--- src/rtl/fifo_read_skid_buffer.sv ---
// Two-entry registered output stage on the FIFO read port. The pop enable is
// decoded from registered state only, so the consumer's ready never reaches the FIFO.
module fifo_read_skid_buffer #(
    parameter int WIDTH = 8
) (
    input  logic             clock,
    input  logic             resetn,
    input  logic             flush,
    input  logic             fifo_read_empty,
    input  logic [WIDTH-1:0] fifo_read_data,
    output logic             fifo_read_enable,
    output logic             read_valid,
    input  logic             read_ready,
    output logic [WIDTH-1:0] read_data,
    output logic [1:0]       buffer_level
);

    typedef enum logic [1:0] {
        EMPTY = 2'd0,
        ONE   = 2'd1,
        TWO   = 2'd2
    } state_t;

    state_t           state;
    logic [WIDTH-1:0] main_q;
    logic [WIDTH-1:0] skid_q;
    logic             pop;
    logic             transfer;

    // State encoding doubles as the entry count.
    assign buffer_level     = state;
    assign read_valid       = (state != EMPTY);
    assign read_data        = main_q;
    assign transfer         = read_valid & read_ready;
    assign pop              = ~fifo_read_empty & (state != TWO) & ~flush;
    assign fifo_read_enable = pop;

    always_ff @(posedge clock or negedge resetn) begin
        if (!resetn) begin
            state  <= EMPTY;
            main_q <= '0;
            skid_q <= '0;
        end else if (flush) begin
            state <= EMPTY;
        end else begin
            case (state)
                EMPTY: begin
                    if (pop) begin
                        state  <= ONE;
                        main_q <= fifo_read_data;
                    end
                end
                ONE: begin
                    case ({pop, transfer})
                        2'b11: main_q <= fifo_read_data;
                        2'b10: begin
                            state  <= TWO;
                            skid_q <= fifo_read_data;
                        end
                        2'b01: state <= EMPTY;
                        default: ;
                    endcase
                end
                TWO: begin
                    if (transfer) begin
                        state  <= ONE;
                        main_q <= skid_q;
                    end
                end
                default: state <= EMPTY;
            endcase
        end
    end

endmodule

--- config.mk ---
export PLATFORM = ihp-sg13g2
export DESIGN_NAME = fifo_read_skid_buffer
export DESIGN_NICKNAME = d
export VERILOG_FILES = /design/src/rtl/fifo_read_skid_buffer.sv
export SDC_FILE = /design/constraint.sdc
export NUM_CORES = 1
export LEC_CHECK = 0
export BUFFER_PORTS_ARGS = -buffer_cell sg13g2_buf_4
export CAP_MARGIN = 30
export CORE_MARGIN = 20
export CORE_UTILIZATION = 30
export CTS_CLUSTER_DIAMETER = 100
export DETAILED_ROUTE_END_ITERATION = 8
export GPL_TIMING_DRIVEN = 0
export PLACE_DENSITY = 0.55
export SYNTH_ARGS = -nofsm -noshare
export SYNTH_HDL_FRONTEND = slang
export SYNTH_SLANG_ARGS = --single-unit
--- constraint.sdc ---
create_clock -name clock -period 1.7 [get_ports clock]
set_input_delay 0.085 -clock clock [delete_from_list [all_inputs] [get_ports clock]]
set_output_delay 0.085 -clock clock [all_outputs]
set_load 0.02 [all_outputs]
--- ihp-sg13g2_excerpts/config.mk ---
# Some lines of ihp-sg13g2/config.mk
# A value set with ?= is a default, which the design's own settings replace.
export DONT_USE_CELLS += \
sg13g2_lgcp_1 \
sg13g2_sighold \
sg13g2_slgcp_1 \
sg13g2_dfrbp_2
export IO_PLACER_V ?= Metal2
export IO_PLACER_H ?= Metal3
export CORE_MARGIN ?= 17.5
export PLACE_DENSITY ?= 0.65
export MIN_ROUTING_LAYER    ?= Metal2
export MAX_ROUTING_LAYER    ?= Metal5
--- ihp-sg13g2_excerpts/tech.lef ---
# Some lines of ihp-sg13g2/lef/sg13g2_tech.lef
LAYER Metal1
  TYPE ROUTING ;
  DIRECTION HORIZONTAL ;
  PITCH 0.42 ;
  WIDTH 0.16 ;
END Metal1
LAYER Metal2
  TYPE ROUTING ;
  DIRECTION VERTICAL ;
  PITCH 0.48 ;
  WIDTH 0.20 ;
END Metal2
LAYER Metal3
  TYPE ROUTING ;
  DIRECTION HORIZONTAL ;
  PITCH 0.42 ;
  WIDTH 0.20 ;
END Metal3
LAYER Metal4
  TYPE ROUTING ;
  DIRECTION VERTICAL ;
  PITCH 0.48 ;
  WIDTH 0.20 ;
END Metal4
LAYER Metal5
  TYPE ROUTING ;
  DIRECTION HORIZONTAL ;
  PITCH 0.42 ;
  WIDTH 0.20 ;
END Metal5
# Some lines of ihp-sg13g2/lef/sg13g2_stdcell.lef
SITE CoreSite
  CLASS CORE ;
  SIZE 0.48 BY 3.78 ;
END CoreSite
--- ihp-sg13g2_excerpts/setRC.tcl ---
# Some lines of ihp-sg13g2/setRC.tcl
# Resistance in kohm and capacitance in pF, per um of wire. Final timing uses extracted values instead.
set_layer_rc -layer Metal2 -resistance 2.53519E-03 -capacitance 1.69121E-04
set_layer_rc -layer Metal3 -resistance 1.54329E-03 -capacitance 1.82832E-04
set_layer_rc -layer Metal4 -resistance 6.31424E-04 -capacitance 1.66454E-04
set_layer_rc -layer Metal5 -resistance 6.84051E-04 -capacitance 8.57431E-05
set_wire_rc -signal -resistance 2.07259E-03 -capacitance 1.73072E-04
set_wire_rc -clock -resistance 2.48603E-03 -capacitance 1.44812E-04
--- ihp-sg13g2_excerpts/cells.lib ---
/* Parts of the Liberty data used for synthesis and timing (excerpt, values as in the source).
   Cells: for some kinds of gate, the type with the most total area after synthesis of run 1. It
   also covers part of the worst setup path after layout of run 1. Delay tables are given for some
   arcs of that path. Further tables are examples, with their first few index points only. Other
   cells, attributes and tables are omitted. */
/* ihp-sg13g2/lib/sg13g2_stdcell_typ_1p20V_25C.lib */
library (sg13g2_stdcell_typ_1p20V_25C) {
  delay_model : table_lookup;
  capacitive_load_unit (1,pf);
  leakage_power_unit : "1pW";
  time_unit : "1ns";
  voltage_unit : "1V";
  nom_temperature : 25;
  nom_voltage : 1.2;
  operating_conditions (sg13g2_stdcell_typ_1p20V_25C) {
    process : 1;
    temperature : 25;
    voltage : 1.2;
  }
  power_lut_template (POWER_7x7ds1) {
    variable_1 : input_transition_time;
    variable_2 : total_output_net_capacitance;
  }
  lu_table_template (TIMING_DELAY_7x7ds1) {
    variable_1 : input_net_transition;
    variable_2 : total_output_net_capacitance;
  }
  power_lut_template (passive_POWER_7x1ds1) {
    variable_1 : input_transition_time;
  }
  cell (sg13g2_a21oi_1) {
    area : 9.072;
    cell_leakage_power : 114.477;
    pin (Y) {
      direction : "output";
      function : "!((A1*A2)+B1)";
      max_capacitance : 0.3;
    }
    pin (A1) {
      direction : "input";
      capacitance : 0.00301392;
    }
    pin (A2) {
      direction : "input";
      capacitance : 0.00304949;
    }
    pin (B1) {
      direction : "input";
      capacitance : 0.00287829;
    }
  }
  cell (sg13g2_buf_4) {
    area : 14.5152;
    pin (X) {
      direction : "output";
      function : "A";
      max_capacitance : 1.2;
      timing () {
        related_pin : "A";
        timing_sense : positive_unate;
        timing_type : combinational;
        cell_rise (TIMING_DELAY_7x7ds1) {
          index_1 ("0.0186, 0.0966, 0.174, 0.3294, 0.6408, 1.263, 2.5074");
          index_2 ("0.001, 0.0936, 0.156, 0.2592, 0.432, 0.72, 1.2");
          values ( \
            "0.0708627, 0.146472, 0.190494, 0.262318, 0.382614, 0.582578, 0.915767", \
            "0.112562, 0.189354, 0.233147, 0.305124, 0.425221, 0.625319, 0.958699", \
            "0.142069, 0.221334, 0.264958, 0.336668, 0.456993, 0.657009, 0.989728", \
            "0.186016, 0.270647, 0.313167, 0.384914, 0.504516, 0.704125, 1.03711", \
            "0.250398, 0.343617, 0.387176, 0.458528, 0.576566, 0.774763, 1.10751", \
            "0.343592, 0.452729, 0.497676, 0.567669, 0.685707, 0.882699, 1.21466", \
            "0.476174, 0.609273, 0.659483, 0.731131, 0.84833, 1.04444, 1.3752" \
          );
        }
      }
    }
    pin (A) {
      direction : "input";
      capacitance : 0.00370215;
    }
  }
  cell (sg13g2_dfrbpq_1) {
    area : 48.9888;
    cell_leakage_power : 510.516;
    pin (Q) {
      direction : "output";
      function : "IQ";
      max_capacitance : 0.3;
      timing () {
        related_pin : "CLK";
        timing_sense : non_unate;
        timing_type : rising_edge;
        cell_fall (TIMING_DELAY_7x7ds1) {
          index_1 ("0.0186, 0.0966, 0.174, 0.3294, 0.6408, 1.263, 2.5074");
          index_2 ("0.001, 0.0234, 0.039, 0.0648, 0.108, 0.18, 0.3");
          values ( \
            "0.154285, 0.209118, 0.243731, 0.300859, 0.396453, 0.555453, 0.820278", \
            "0.191894, 0.246853, 0.281603, 0.338701, 0.434144, 0.593605, 0.857955", \
            "0.217177, 0.272107, 0.306819, 0.363899, 0.459339, 0.618299, 0.883161", \
            "0.253708, 0.308658, 0.343414, 0.400468, 0.495945, 0.654813, 0.919667", \
            "0.304544, 0.359502, 0.394272, 0.451322, 0.546755, 0.705678, 0.97054", \
            "0.373717, 0.428682, 0.463415, 0.520528, 0.615938, 0.774976, 1.03977", \
            "0.460282, 0.51517, 0.549932, 0.607023, 0.702482, 0.861511, 1.12629" \
          );
        }
      }
    }
    pin (CLK) {
      direction : "input";
      capacitance : 0.00276968;
      internal_power () {
        rise_power (passive_POWER_7x1ds1) {
          index_1 ("0.0186, 0.0966");
          values ( \
            "0.0110468, 0.0106605" \
          );
        }
      }
    }
    pin (D) {
      direction : "input";
      capacitance : 0.00141962;
    }
    pin (RESET_B) {
      direction : "input";
      capacitance : 0.00508666;
    }
    ff (IQ,IQN) {
      clear : "RESET_B'";
      clocked_on : "CLK";
      next_state : "D";
    }
  }
  cell (sg13g2_mux2_1) {
    area : 18.144;
    cell_leakage_power : 246.339;
    pin (X) {
      direction : "output";
      function : "(!S*A0)+(S*A1)";
      max_capacitance : 0.3;
      internal_power () {
        related_pin : "S";
        rise_power (POWER_7x7ds1) {
          index_1 ("0.0186, 0.0966, 0.174");
          index_2 ("0.001, 0.0234, 0.039");
          values ( \
            "0.00907677, 0.00945737, 0.00948487", \
            "0.00898543, 0.00934673, 0.00940513", \
            "0.00895423, 0.00924473, 0.00930633" \
          );
        }
      }
    }
    pin (A0) {
      direction : "input";
      capacitance : 0.00278055;
    }
    pin (A1) {
      direction : "input";
      capacitance : 0.00288461;
    }
    pin (S) {
      direction : "input";
      capacitance : 0.00505031;
    }
  }
}
Use of the excerpt's cells after synthesis of run 1:

Instances and area
* dfrbpq_1: count 18, area 881.8 um2
* mux2_1: count 24, area 435.5 um2
* a21oi_1: count 2, area 18.1 um2
* types not in the excerpt (16): count 17, area 161.5 um2
* total: count 61, area 1496.9 um2

Slew, load and delay along the final worst setup path of run 1:

Loads are pin plus wire capacitance. Wire resistance can move a delay away from a plain table lookup.

* path type: register to output
* launch clock arrival: 0.1830 ns

Arcs
* dfrbpq_1: arc CLK -> Q, edges rise -> fall, input wire delay 0.0000 ns, input transition 0.0392 ns, load 0.0281 pF, arc delay 0.2291 ns, arrival at the output 0.4122 ns
* nor2b_1: arc B_N -> Y, edges fall -> fall, input wire delay 0.0002 ns, input transition 0.0918 ns, load 0.0024 pF, arc delay 0.0938 ns, arrival at the output 0.5062 ns
* buf_1: arc A -> X, edges fall -> fall, input wire delay 0.0000 ns, input transition 0.0363 ns, load 0.0159 pF, arc delay 0.0969 ns, arrival at the output 0.6032 ns
* buf_1: arc A -> X, edges fall -> fall, input wire delay 0.0001 ns, input transition 0.0577 ns, load 0.0552 pF, arc delay 0.1958 ns, arrival at the output 0.7991 ns
* nor3_1: arc C -> Y, edges fall -> rise, input wire delay 0.0006 ns, input transition 0.1749 ns, load 0.0054 pF, arc delay 0.1399 ns, arrival at the output 0.9396 ns
* buf_4: arc A -> X, edges rise -> rise, input wire delay 0.0000 ns, input transition 0.1253 ns, load 0.0238 pF, arc delay 0.1425 ns, arrival at the output 1.0822 ns

* arrival time: 1.0825 ns
* required time: 1.6150 ns
* slack: 0.5325 ns

==> results.py, run 1 <==
metrics = {
    "drt": {
        "ant_nets": 0,
        "wl_per_cell_um": 27.72,
        "vias_per_cell": 5.844,
        "drt_first_iter_violations": 29,
        "num_vias": 561,
        "wl_um": 2661,
        "drcViolationCount": 0,
        "dr.pass1.iters": 3,
    },
    "worst_setup_path": {
        "cp_cell_sequence": "nor2b_1 > buf_1 > buf_1 > nor3_1 > buf_4",
        "crit_path_start_kind": "register",
        "crit_path_max_incr_delay_ns": 0.23,
        "endpoint_kind": "primary output",
        "required_ns": 1.62,
        "ff2ff_path_depth": 5,
        "worst-path-max-fanout": 8,
        "arrival_ns": 1.08,
        "crit_slowest_cell": "dfrbpq_1",
        "path_class": "register to primary output",
        "cpMostUsedCell": "buf_1",
    },
    "timing": {
        "period_minus_slack_ns": 1.167,
        "fmax_ghz": 0.8565,
        "worstMarginPinSlew_ns": 0.2836,
        "setup_tns_ns": 0,
        "period_share_pct": 68.68,
        "finalWorstSetupSlack_ns": 0.5325,
        "slew_violations": 0,
        "slew_headroom_pct": 88.69,
        "setup_viol": 0,
        "hold_violations": 0,
        "fin_skew_ns": 0.001677,
        "rsz0062_at_grt": "false",
        "drv_fanout": 0,
    },
    "clock_network": {
        "cts_resized": 0,
        "h-tree-depth": 2,
        "numCtsBuffers": 5,
        "holdBufCountCts": 0,
        "cts.path.max_buffers": 2,
        "cts_tree": "built",
        "postCtsSetupBuffers": 0,
        "clkSlewWorstSetupHoldPaths_ns": 0.04,
        "cts-root-buf": "buf_4",
        "clkLatencyLatePin_ns": 0.18,
        "cts.sinks": 18,
    },
    "worst_hold_path": {
        "whs_path_depth": 2,
        "hp-class": "input pin to register",
    },
    "final_layout": {
        "nFillCells": 262,
        "n_antenna_cell": 0,
        "syn_to_final_growth_pct": 30.79,
        "nNetsFinal": 109,
        "drive_gt1_share_pct": 34.38,
    },
    "power_and_ir_drop": {
        "clockPowerShare_pct": 19.0,
        "p_sw_uw": 200.6,
        "p_seq_share_pct": 64.5,
        "leakage_nw": 174.5,
        "p_per_area_nw_per_um2": 570.5,
        "power.internal_uw": 916.2,
        "ir_drop_v": 0.003618,
        "p_comb_share_pct": 16.5,
        "swShare_pct": 17.96,
    },
    "logic_synthesis": {
        "avgSynthCellArea_sq_um": 24.54,
        "synthTopCellsByArea": "dfrbpq_1, mux2_1, a21oi_1",
        "synth_nets": 74,
        "yosysWarnings": 1,
        "synthCells": 61,
        "synth_top_area_share_pct": 58.91,
        "synth.largest_area_cell": "dfrbpq_1",
        "yosysMostFrequentCell": "mux2_1",
        "ys.flop_type": "dfrbpq_1",
        "synthTopCellsByCount": "mux2_1, dfrbpq_1, a21oi_1, nor2b_1",
        "synth_area_sq_um": 1497,
        "ys_seq_elements": 18,
        "yosysUniqueCellTypes": 19,
        "ys_seq_area_share_pct": 58.91,
    },
    "outcome": {
        "status": "complete, no violations",
    },
    "place": {
        "hpwl_um": 1978,
        "dp_slack_ns": 0.5302,
        "place_congestion": 0.5356,
        "port_buffers": 24,
    },
    "job": {
        "drv_cap": 0,
    },
    "grt": {
        "grt_max_degree": 9,
        "grt_overflow": 0,
        "grt_usage_pct": 3.272,
        "grt_pass1_vias": 633,
        "grt_first_pass_wirelength_um": 4147,
        "antenna_found_initial": 0,
    },
    "floorplan": {
        "die_h_um": 110.6,
        "dieWidth_um": 110.6,
        "row_count": 17,
        "ioPinCount": 25,
        "die-area_sq_um": 12240,
        "initial_utilization_pct": 33.24,
        "n_tap_cell": 0,
        "core-area_sq_um": 4503,
    },
}
==> critical path: cells and delay by family (launching register included) <==
kind / cells / cell delay (ns)
buf+inv: 3 / 0.44
flops: 1 / 0.23
simple gates: 2 / 0.23
==> sequential cells by signal, summed over array words and instances, names as in the netlist <==
name,cells
skid_q,8
read_data,8
buffer_level,2
==> area by class of cell <==
cell class | instances | area, sq um | area share [%]
clock buffers | 5 | 72.58 | 3.707
flip-flops and latches | 18 | 881.8 | 45.04
repair buffers | 28 | 377.4 | 19.28
inverters | 1 | 5.443 | 0.2780
plain buffers | 2 | 16.33 | 0.8341
clock inverters | 2 | 10.89 | 0.5561
multi-input cells | 40 | 593.3 | 30.31
==> layout by cell type (no fill, tap or decap) <==
| cell type | count |
|---|---|
| buf_4 | 29 |
| mux2_1 | 24 |
| dfrbpq_1 | 18 |
| buf_1 | 5 |
| inv_1 | 3 |
| nor2b_1 | 2 |
| a21oi_1 | 2 |
| or2_2 | 1 |
| nor3_1 | 1 |
| nor2_1 | 1 |
| nor2_2 | 1 |
| nand3_1 | 1 |
| buf_2 | 1 |
| and2_1 | 1 |
| o21ai_1 | 1 |
| nand2_1 | 1 |
| a21oi_2 | 1 |
| nand3b_1 | 1 |
| nand2b_1 | 1 |
| a21o_1 | 1 |
==> power by group through the flow <==
stage               clock network [mW]  logic, mW  registers [mW]
floorplan                            0     0.0751           0.744
global placement                     0      0.185           0.726
global route                     0.237      0.198           0.726
detailed placement                   0      0.186           0.728
finish                           0.212      0.185           0.720
CTS                              0.218      0.189           0.722
==> layer usage <==
| metal | routed length, um | global-route usage, % |
|---|---|---|
| Metal2 | 1253 | 6.810 |
| Metal3 | 1408 | 6.299 |
| Metal4 | 0 | 0 |
| Metal5 | 0 | 0 |
==> final timing paths <==
check	slack [ns]	from	end
setup / recovery	0.53	buffer_level[1]$_DFFE_PN0P_	fifo_read_enable
hold / removal	0.04	flush	buffer_level[0]$_DFFE_PN0P_
setup reg to reg	0.55	buffer_level[1]$_DFFE_PN0P_	read_data[7]$_DFFE_PN0P_
hold reg to reg	0.32	skid_q[2]$_DFFE_PN0P_	skid_q[2]$_DFFE_PN0P_
max in group asynchronous	1.20	resetn	read_data[5]$_DFFE_PN0P_
min in group asynchronous	0.20	resetn	skid_q[3]$_DFFE_PN0P_
==> logic make-up after synthesis <==
family                 share of synthesized area (%)
AOI/OAI and AO/OA                              3.636
DFF                                            58.91
and+or+nand+nor                                6.909
buffers and inverters                          1.455
muxes                                          29.09
==> per-stage QoR <==
stage / hold WS, ns / utilization [%] / instances / power, mW / area, sq um
final: 0.03881 / 43.47 / 96 / 1.117 / 1958
after CTS: 0.03375 / 43.47 / 96 / 1.128 / 1958
after floorplan: 0.1377 / - / 61 / 0.8187 / 1497
after global routing: 0.03229 / 43.47 / 96 / 1.161 / 1958
after global placement: 0.2291 / 40.98 / 85 / 0.9108 / 1845
after detailed placement: 0.2297 / 41.62 / 89 / 0.9146 / 1874
(Power assumes the default switching activity.)
==> run 2, diff against run 1 <==
clock period = 1.2 ns   (was 1.7 ns; I/O delays follow)
==> run 2 against run 1 <==
Against the previous run:
- clock power increased by 40%
- largest cell class unchanged
- core utilization about the same
- combinational power grew 42%
- sequential share of layout area about the same
- hold slack worse by 0.023 ns
- register-to-register slack lost 0.41 ns
==> results.py, run 2 (synthesized netlist as in run 1, its figures left out) <==
metrics = {
    "drt": {
        "drt_first_iter_violations": 29,
        "wl_metal2_um": 1238,
        "dr_wl_metal4_um": 4,
        "drcViolationCount": 0,
        "vias_per_cell": 5.781,
        "ant_nets": 0,
        "wl_per_cell_um": 27.72,
        "wl_um": 2661,
        "wl_metal3_um": 1419,
        "num_vias": 555,
        "dr.pass1.iters": 3,
    },
    "grt": {
        "grt_usage_pct": 3.272,
        "grt_pass1_vias": 633,
        "grt_first_pass_wirelength_um": 4147,
        "antenna_found_initial": 0,
        "grt_max_degree": 9,
        "grt_overflow": 0,
    },
    "timing": {
        "setup_tns_ns": 0,
        "period_minus_slack_ns": 1.075,
        "drv_fanout": 0,
        "fmax_ghz": 0.9304,
        "period_share_pct": 89.56,
        "hold_violations": 0,
        "worstMarginPinSlew_ns": 0.2806,
        "setup_viol": 0,
        "slew_headroom_pct": 88.81,
        "fin_skew_ns": 0.0009710,
        "rsz0062_at_grt": "false",
        "slew_violations": 0,
        "hold_ws_ns": 0.01599,
        "finalWorstSetupSlack_ns": 0.1252,
    },
    "power_and_ir_drop": {
        "swShare_pct": 17.73,
        "clockPowerShare_pct": 18.8,
        "power_mw": 1.578,
        "power.internal_mw": 1.298,
        "p_sw_uw": 279.8,
        "ir_drop_v": 0.005122,
        "p_per_area_nw_per_um2": 805.3,
        "leakage_nw": 174.6,
        "p_comb_share_pct": 16.6,
        "p_seq_share_pct": 64.7,
    },
    "worst_hold_path": {
        "whs_path_depth": 2,
        "hp-class": "input pin to register",
        "min_from": "flush",
        "worstHoldEndpoint": "buffer_level[0]$_DFFE_PN0P_",
    },
    "floorplan": {
        "die_h_um": 110.6,
        "initial_utilization_pct": 33.24,
        "dieWidth_um": 110.6,
        "core-area_sq_um": 4503,
        "n_tap_cell": 0,
        "die-area_sq_um": 12240,
        "row_count": 17,
        "ioPinCount": 25,
    },
    "clock_network": {
        "clkLatencyLatePin_ns": 0.18,
        "postCtsSetupBuffers": 0,
        "h-tree-depth": 2,
        "cts-root-buf": "buf_4",
        "cts.path.max_buffers": 2,
        "clkSlewWorstSetupHoldPaths_ns": 0.04,
        "cts_tree": "built",
        "holdBufCountCts": 0,
        "cts_resized": 0,
        "cts.sinks": 18,
        "numCtsBuffers": 5,
    },
    "worst_setup_path": {
        "path_class": "register to primary output",
        "crit_path_start_kind": "register",
        "timing.rr.start": "buffer_level[1]$_DFFE_PN0P_",
        "rrSetupSlack_ns": 0.14,
        "r2r_end": "read_data[1]$_DFFE_PN0P_",
        "required_ns": 1.14,
        "arrival_ns": 1.01,
        "ff2ff_path_depth": 5,
        "worst-path-max-fanout": 8,
        "endpoint_kind": "primary output",
    },
    "place": {
        "dp_slack_ns": 0.03023,
        "place_congestion": 0.5356,
        "port_buffers": 24,
        "hpwl_um": 1978,
    },
    "final_layout": {
        "layout_commonest_cell": "buf_4",
        "nNetsFinal": 109,
        "final_core_util_pct": 43.51,
        "final_cell_mix": "buf_4, mux2_1, dfrbpq_1, buf_1, inv_1",
        "n_antenna_cell": 0,
        "drive_gt1_share_pct": 35.42,
        "syn_to_final_growth_pct": 30.91,
    },
    "job": {
        "drv_cap": 0,
    },
    "outcome": {
        "status": "complete, no violations",
    },
}
==> run 2: cell count changes in the layout (fill, tap and decap cells not counted) <==
cell	delta
buf_2	+1
buf_1	-1
==> run 2: through the flow <==
step                instances  instance area [sq um]
CTS                        96                   1958
global route               96                   1960
floorplan                  61                   1497
global placement           85                   1845
detailed placement         89                   1874
finish                     96                   1960
==> run 2: area by class of cell <==
cell class	count	area, sq um
multi-input cells	40	593.3
plain buffers	2	16.33
clock inverters	2	10.89
fillers	261	2544
flip-flops and latches	18	881.8
inverters	1	5.443
clock buffers	5	72.58
repair buffers	28	379.2
==> run 2: routing by layer <==
metal	global-route usage [%]	share of wire [%]
Metal5	0	0
Metal4	0	0.15
Metal3	6.299	53
Metal2	6.810	47
==> run 2: how the worst max path moves through the flow <==
| stage | start | to | slack, ns | cells past startpoint |
|---|---|---|---|---|
| detailed placement | buffer_level[1]$_DFFE_PN0P_ | read_data[1]$_DFFE_PN0P_ | 0.03 | 5 |
| floorplan | buffer_level[1]$_DFFE_PN0P_ | read_data[0]$_DFFE_PN0P_ | 0.20 | 4 |
| global route | buffer_level[1]$_DFFE_PN0P_ | fifo_read_enable | 0.01 | 5 |
| finish | buffer_level[1]$_DFFE_PN0P_ | fifo_read_enable | 0.13 | 5 |
| CTS | buffer_level[1]$_DFFE_PN0P_ | read_data[1]$_DFFE_PN0P_ | 0.02 | 5 |
| global placement | buffer_level[1]$_DFFE_PN0P_ | read_data[1]$_DFFE_PN0P_ | 0.12 | 4 |
==> run 2: worst max-delay path, stage by stage (launching register included) <==
cell	delay [ns]
dfrbpq_1	0.23
nor2b_1	0.09
buf_1	0.10
buf_2	0.15
nor3_1	0.12
buf_4	0.14
==> run 2: power by group through the flow <==
stage	Combinational, mW	Sequential, mW	Clock, mW
after floorplan	0.106	1.05	0
after global placement	0.261	1.03	0
after global routing	0.281	1.03	0.335
after CTS	0.267	1.02	0.309
after detailed placement	0.264	1.03	0
final	0.262	1.02	0.296
==> run 3, diff against run 2 <==
CORE_ASPECT_RATIO = 1.1   (was default)
==> run 3 against run 2 <==
Against the previous run:
- non-clock buffer count unchanged
- critical path type unchanged
- core utilization down 0.75 points
- total power down 5.0%
- sequential power about the same
- hold slack better by 0.040 ns
- clock skew up 0.00086 ns
- worst setup slack worse by 0.0030 ns
==> results.py, run 3 (synthesized netlist as in run 1, its figures left out) <==
metrics = {
    "outcome": {
        "status": "complete, no violations",
    },
    "worst_setup_path": {
        "crit_path_max_incr_delay_ns": 0.23,
        "required_ns": 1.14,
        "arrival_ns": 1.02,
        "crit_path_start_kind": "register",
        "worst-path-max-fanout": 8,
        "cp_cell_sequence": "nor2b_1 > buf_1 > buf_2 > nor3_1 > buf_4",
        "crit_slowest_cell": "dfrbpq_1",
        "ff2ff_path_depth": 5,
        "rrSetupSlack_ns": 0.15,
        "path_class": "register to primary output",
        "r2r_end": "read_data[4]$_DFFE_PN0P_",
        "timing.rr.start": "buffer_level[1]$_DFFE_PN0P_",
        "endpoint_kind": "primary output",
    },
    "job": {
        "drv_cap": 0,
    },
    "floorplan": {
        "initial_utilization_pct": 32.97,
        "dieWidth_um": 107.4,
        "n_tap_cell": 0,
        "core-area_sq_um": 4540,
        "die_h_um": 114.1,
        "die-area_sq_um": 12250,
        "row_count": 18,
        "ioPinCount": 25,
    },
    "final_layout": {
        "n_antenna_cell": 0,
        "syn_to_final_growth_pct": 29.70,
        "fin_area_sq_um": 1941,
        "drive_gt1_share_pct": 35.42,
        "final_cell_mix": "mux2_1, buf_4, dfrbpq_1, buf_2",
        "nNetsFinal": 109,
    },
    "place": {
        "place_congestion": 0.5233,
        "hpwl_um": 2011,
        "port_buffers": 24,
        "dpl_cell_area_sq_um": 1867,
    },
    "drt": {
        "vias_per_cell": 5.469,
        "drcViolationCount": 0,
        "num_vias": 525,
        "ant_nets": 0,
        "drt_first_iter_violations": 11,
        "wl_per_cell_um": 27.18,
        "wl_um": 2609,
        "dr.pass1.iters": 2,
    },
    "grt": {
        "grt_max_degree": 9,
        "grtUsagemetal4_pct": 0,
        "grt_overflow": 0,
        "grt_pass1_vias": 625,
        "antenna_found_initial": 0,
        "metal2_usage_pct": 7.658,
        "grt_usage_pct": 3.355,
        "grt_first_pass_wirelength_um": 4039,
        "top_usage_layer": "Metal2",
        "grt_util_metal3_pct": 5.938,
    },
    "timing": {
        "slew_violations": 0,
        "slew_headroom_pct": 89.06,
        "rsz0062_at_grt": "false",
        "setup_tns_ns": 0,
        "setup_viol": 0,
        "hold_violations": 0,
        "fin_skew_ns": 0.001827,
        "drv_fanout": 0,
        "period_share_pct": 89.81,
        "worstMarginPinSlew_ns": 0.2744,
        "period_minus_slack_ns": 1.078,
        "fmax_ghz": 0.9278,
    },
    "worst_hold_path": {
        "hp-class": "input pin to async pin",
    },
    "clock_network": {
        "cts_tree": "built",
        "h-tree-depth": 2,
        "cts.sinks": 18,
        "cts-root-buf": "buf_2",
        "cts.path.max_buffers": 2,
        "clkSlewWorstSetupHoldPaths_ns": 0.05,
        "clkLatencyLatePin_ns": 0.19,
        "numCtsBuffers": 5,
    },
    "power_and_ir_drop": {
        "p_per_area_nw_per_um2": 772.5,
        "leakage_nw": 176.5,
        "power.internal_mw": 1.226,
        "clockPowerShare_pct": 14.7,
        "p_comb_share_pct": 17.4,
        "ir_drop_v": 0.005138,
        "power_mw": 1.500,
        "p_sw_uw": 274.1,
        "p_seq_share_pct": 68.0,
        "swShare_pct": 18.27,
    },
}
run 3: cell types whose count changed in the layout (fill, tap and decap cells not counted):
cell | before | now
buf_1 | 4 | 3
buf_2 | 2 | 7
buf_4 | 29 | 24
dlygate4sd3_1 | 0 | 1
run 3: per-layer routing:
metal | wire [um] | part of all wire, %
Metal3 | 1323 | 51
Metal4 | 0 | 0
Metal2 | 1285 | 49
Metal5 | 0 | 0
run 3: how the worst max path moves through the flow:
stage / to / slack, ns / depth (start not counted) / from
floorplan: read_data[0]$_DFFE_PN0P_ / 0.20 / 4 / buffer_level[1]$_DFFE_PN0P_
global placement: read_data[7]$_DFFE_PN0P_ / 0.14 / 4 / buffer_level[1]$_DFFE_PN0P_
detailed placement: read_data[4]$_DFFE_PN0P_ / 0.04 / 5 / buffer_level[1]$_DFFE_PN0P_
CTS: fifo_read_enable / 0.02 / 5 / buffer_level[1]$_DFFE_PN0P_
global route: fifo_read_enable / 0.03 / 5 / buffer_level[1]$_DFFE_PN0P_
finish: fifo_read_enable / 0.12 / 5 / buffer_level[1]$_DFFE_PN0P_
run 3: power groups by stage:
| stage | sequential (mW) | clock [mW] | combinational, mW |
|---|---|---|---|
| 5_1_grt | 1.03 | 0.254 | 0.283 |
| 4_1_cts | 1.02 | 0.228 | 0.266 |
| 6_report | 1.02 | 0.220 | 0.261 |
| 2_1_floorplan | 1.05 | 0 | 0.106 |
| 3_3_place_gp | 1.03 | 0 | 0.261 |
| 3_5_place_dp | 1.03 | 0 | 0.265 |
run 3: cell type report:
cell class,count,area (sq um)
buffer,2,16.33
clock buffer,5,45.36
clock inverter,2,10.89
fill,271,2598
inverter,1,5.443
multi-input combinational,40,593.3
sequential,18,881.8
timing repair buffer,28,388.3
run 3: stage by stage:
| stage | cells | hold WS [ns] | util (%) | setup slack [ns] |
|---|---|---|---|---|
| 2_1_floorplan | 61 | 0.1127 | - | 0.1974 |
| 3_3_place_gp | 85 | 0.2062 | 40.65 | 0.1353 |
| 3_5_place_dp | 88 | 0.2050 | 41.13 | 0.04308 |
| 4_1_cts | 96 | 0.04996 | 42.73 | 0.02379 |
| 5_1_grt | 96 | 0.03360 | 42.77 | 0.02901 |
| 6_report | 96 | 0.05626 | 42.77 | 0.1222 |
run 3: critical path: cells and delay by family, from the launching register on:
kind,cells,cell delay (ns)
flops,1,0.23
buf+inv,3,0.38
simple gates,2,0.21
run 3: what timing repair did:
action | CTS | global route
endpoints found under the setup margin | 0 | 8
setup buffers | 0 | 0
hold buffers | 1 | 0
hold endpoints to repair | 1 | 0
resized for setup | 0 | 1
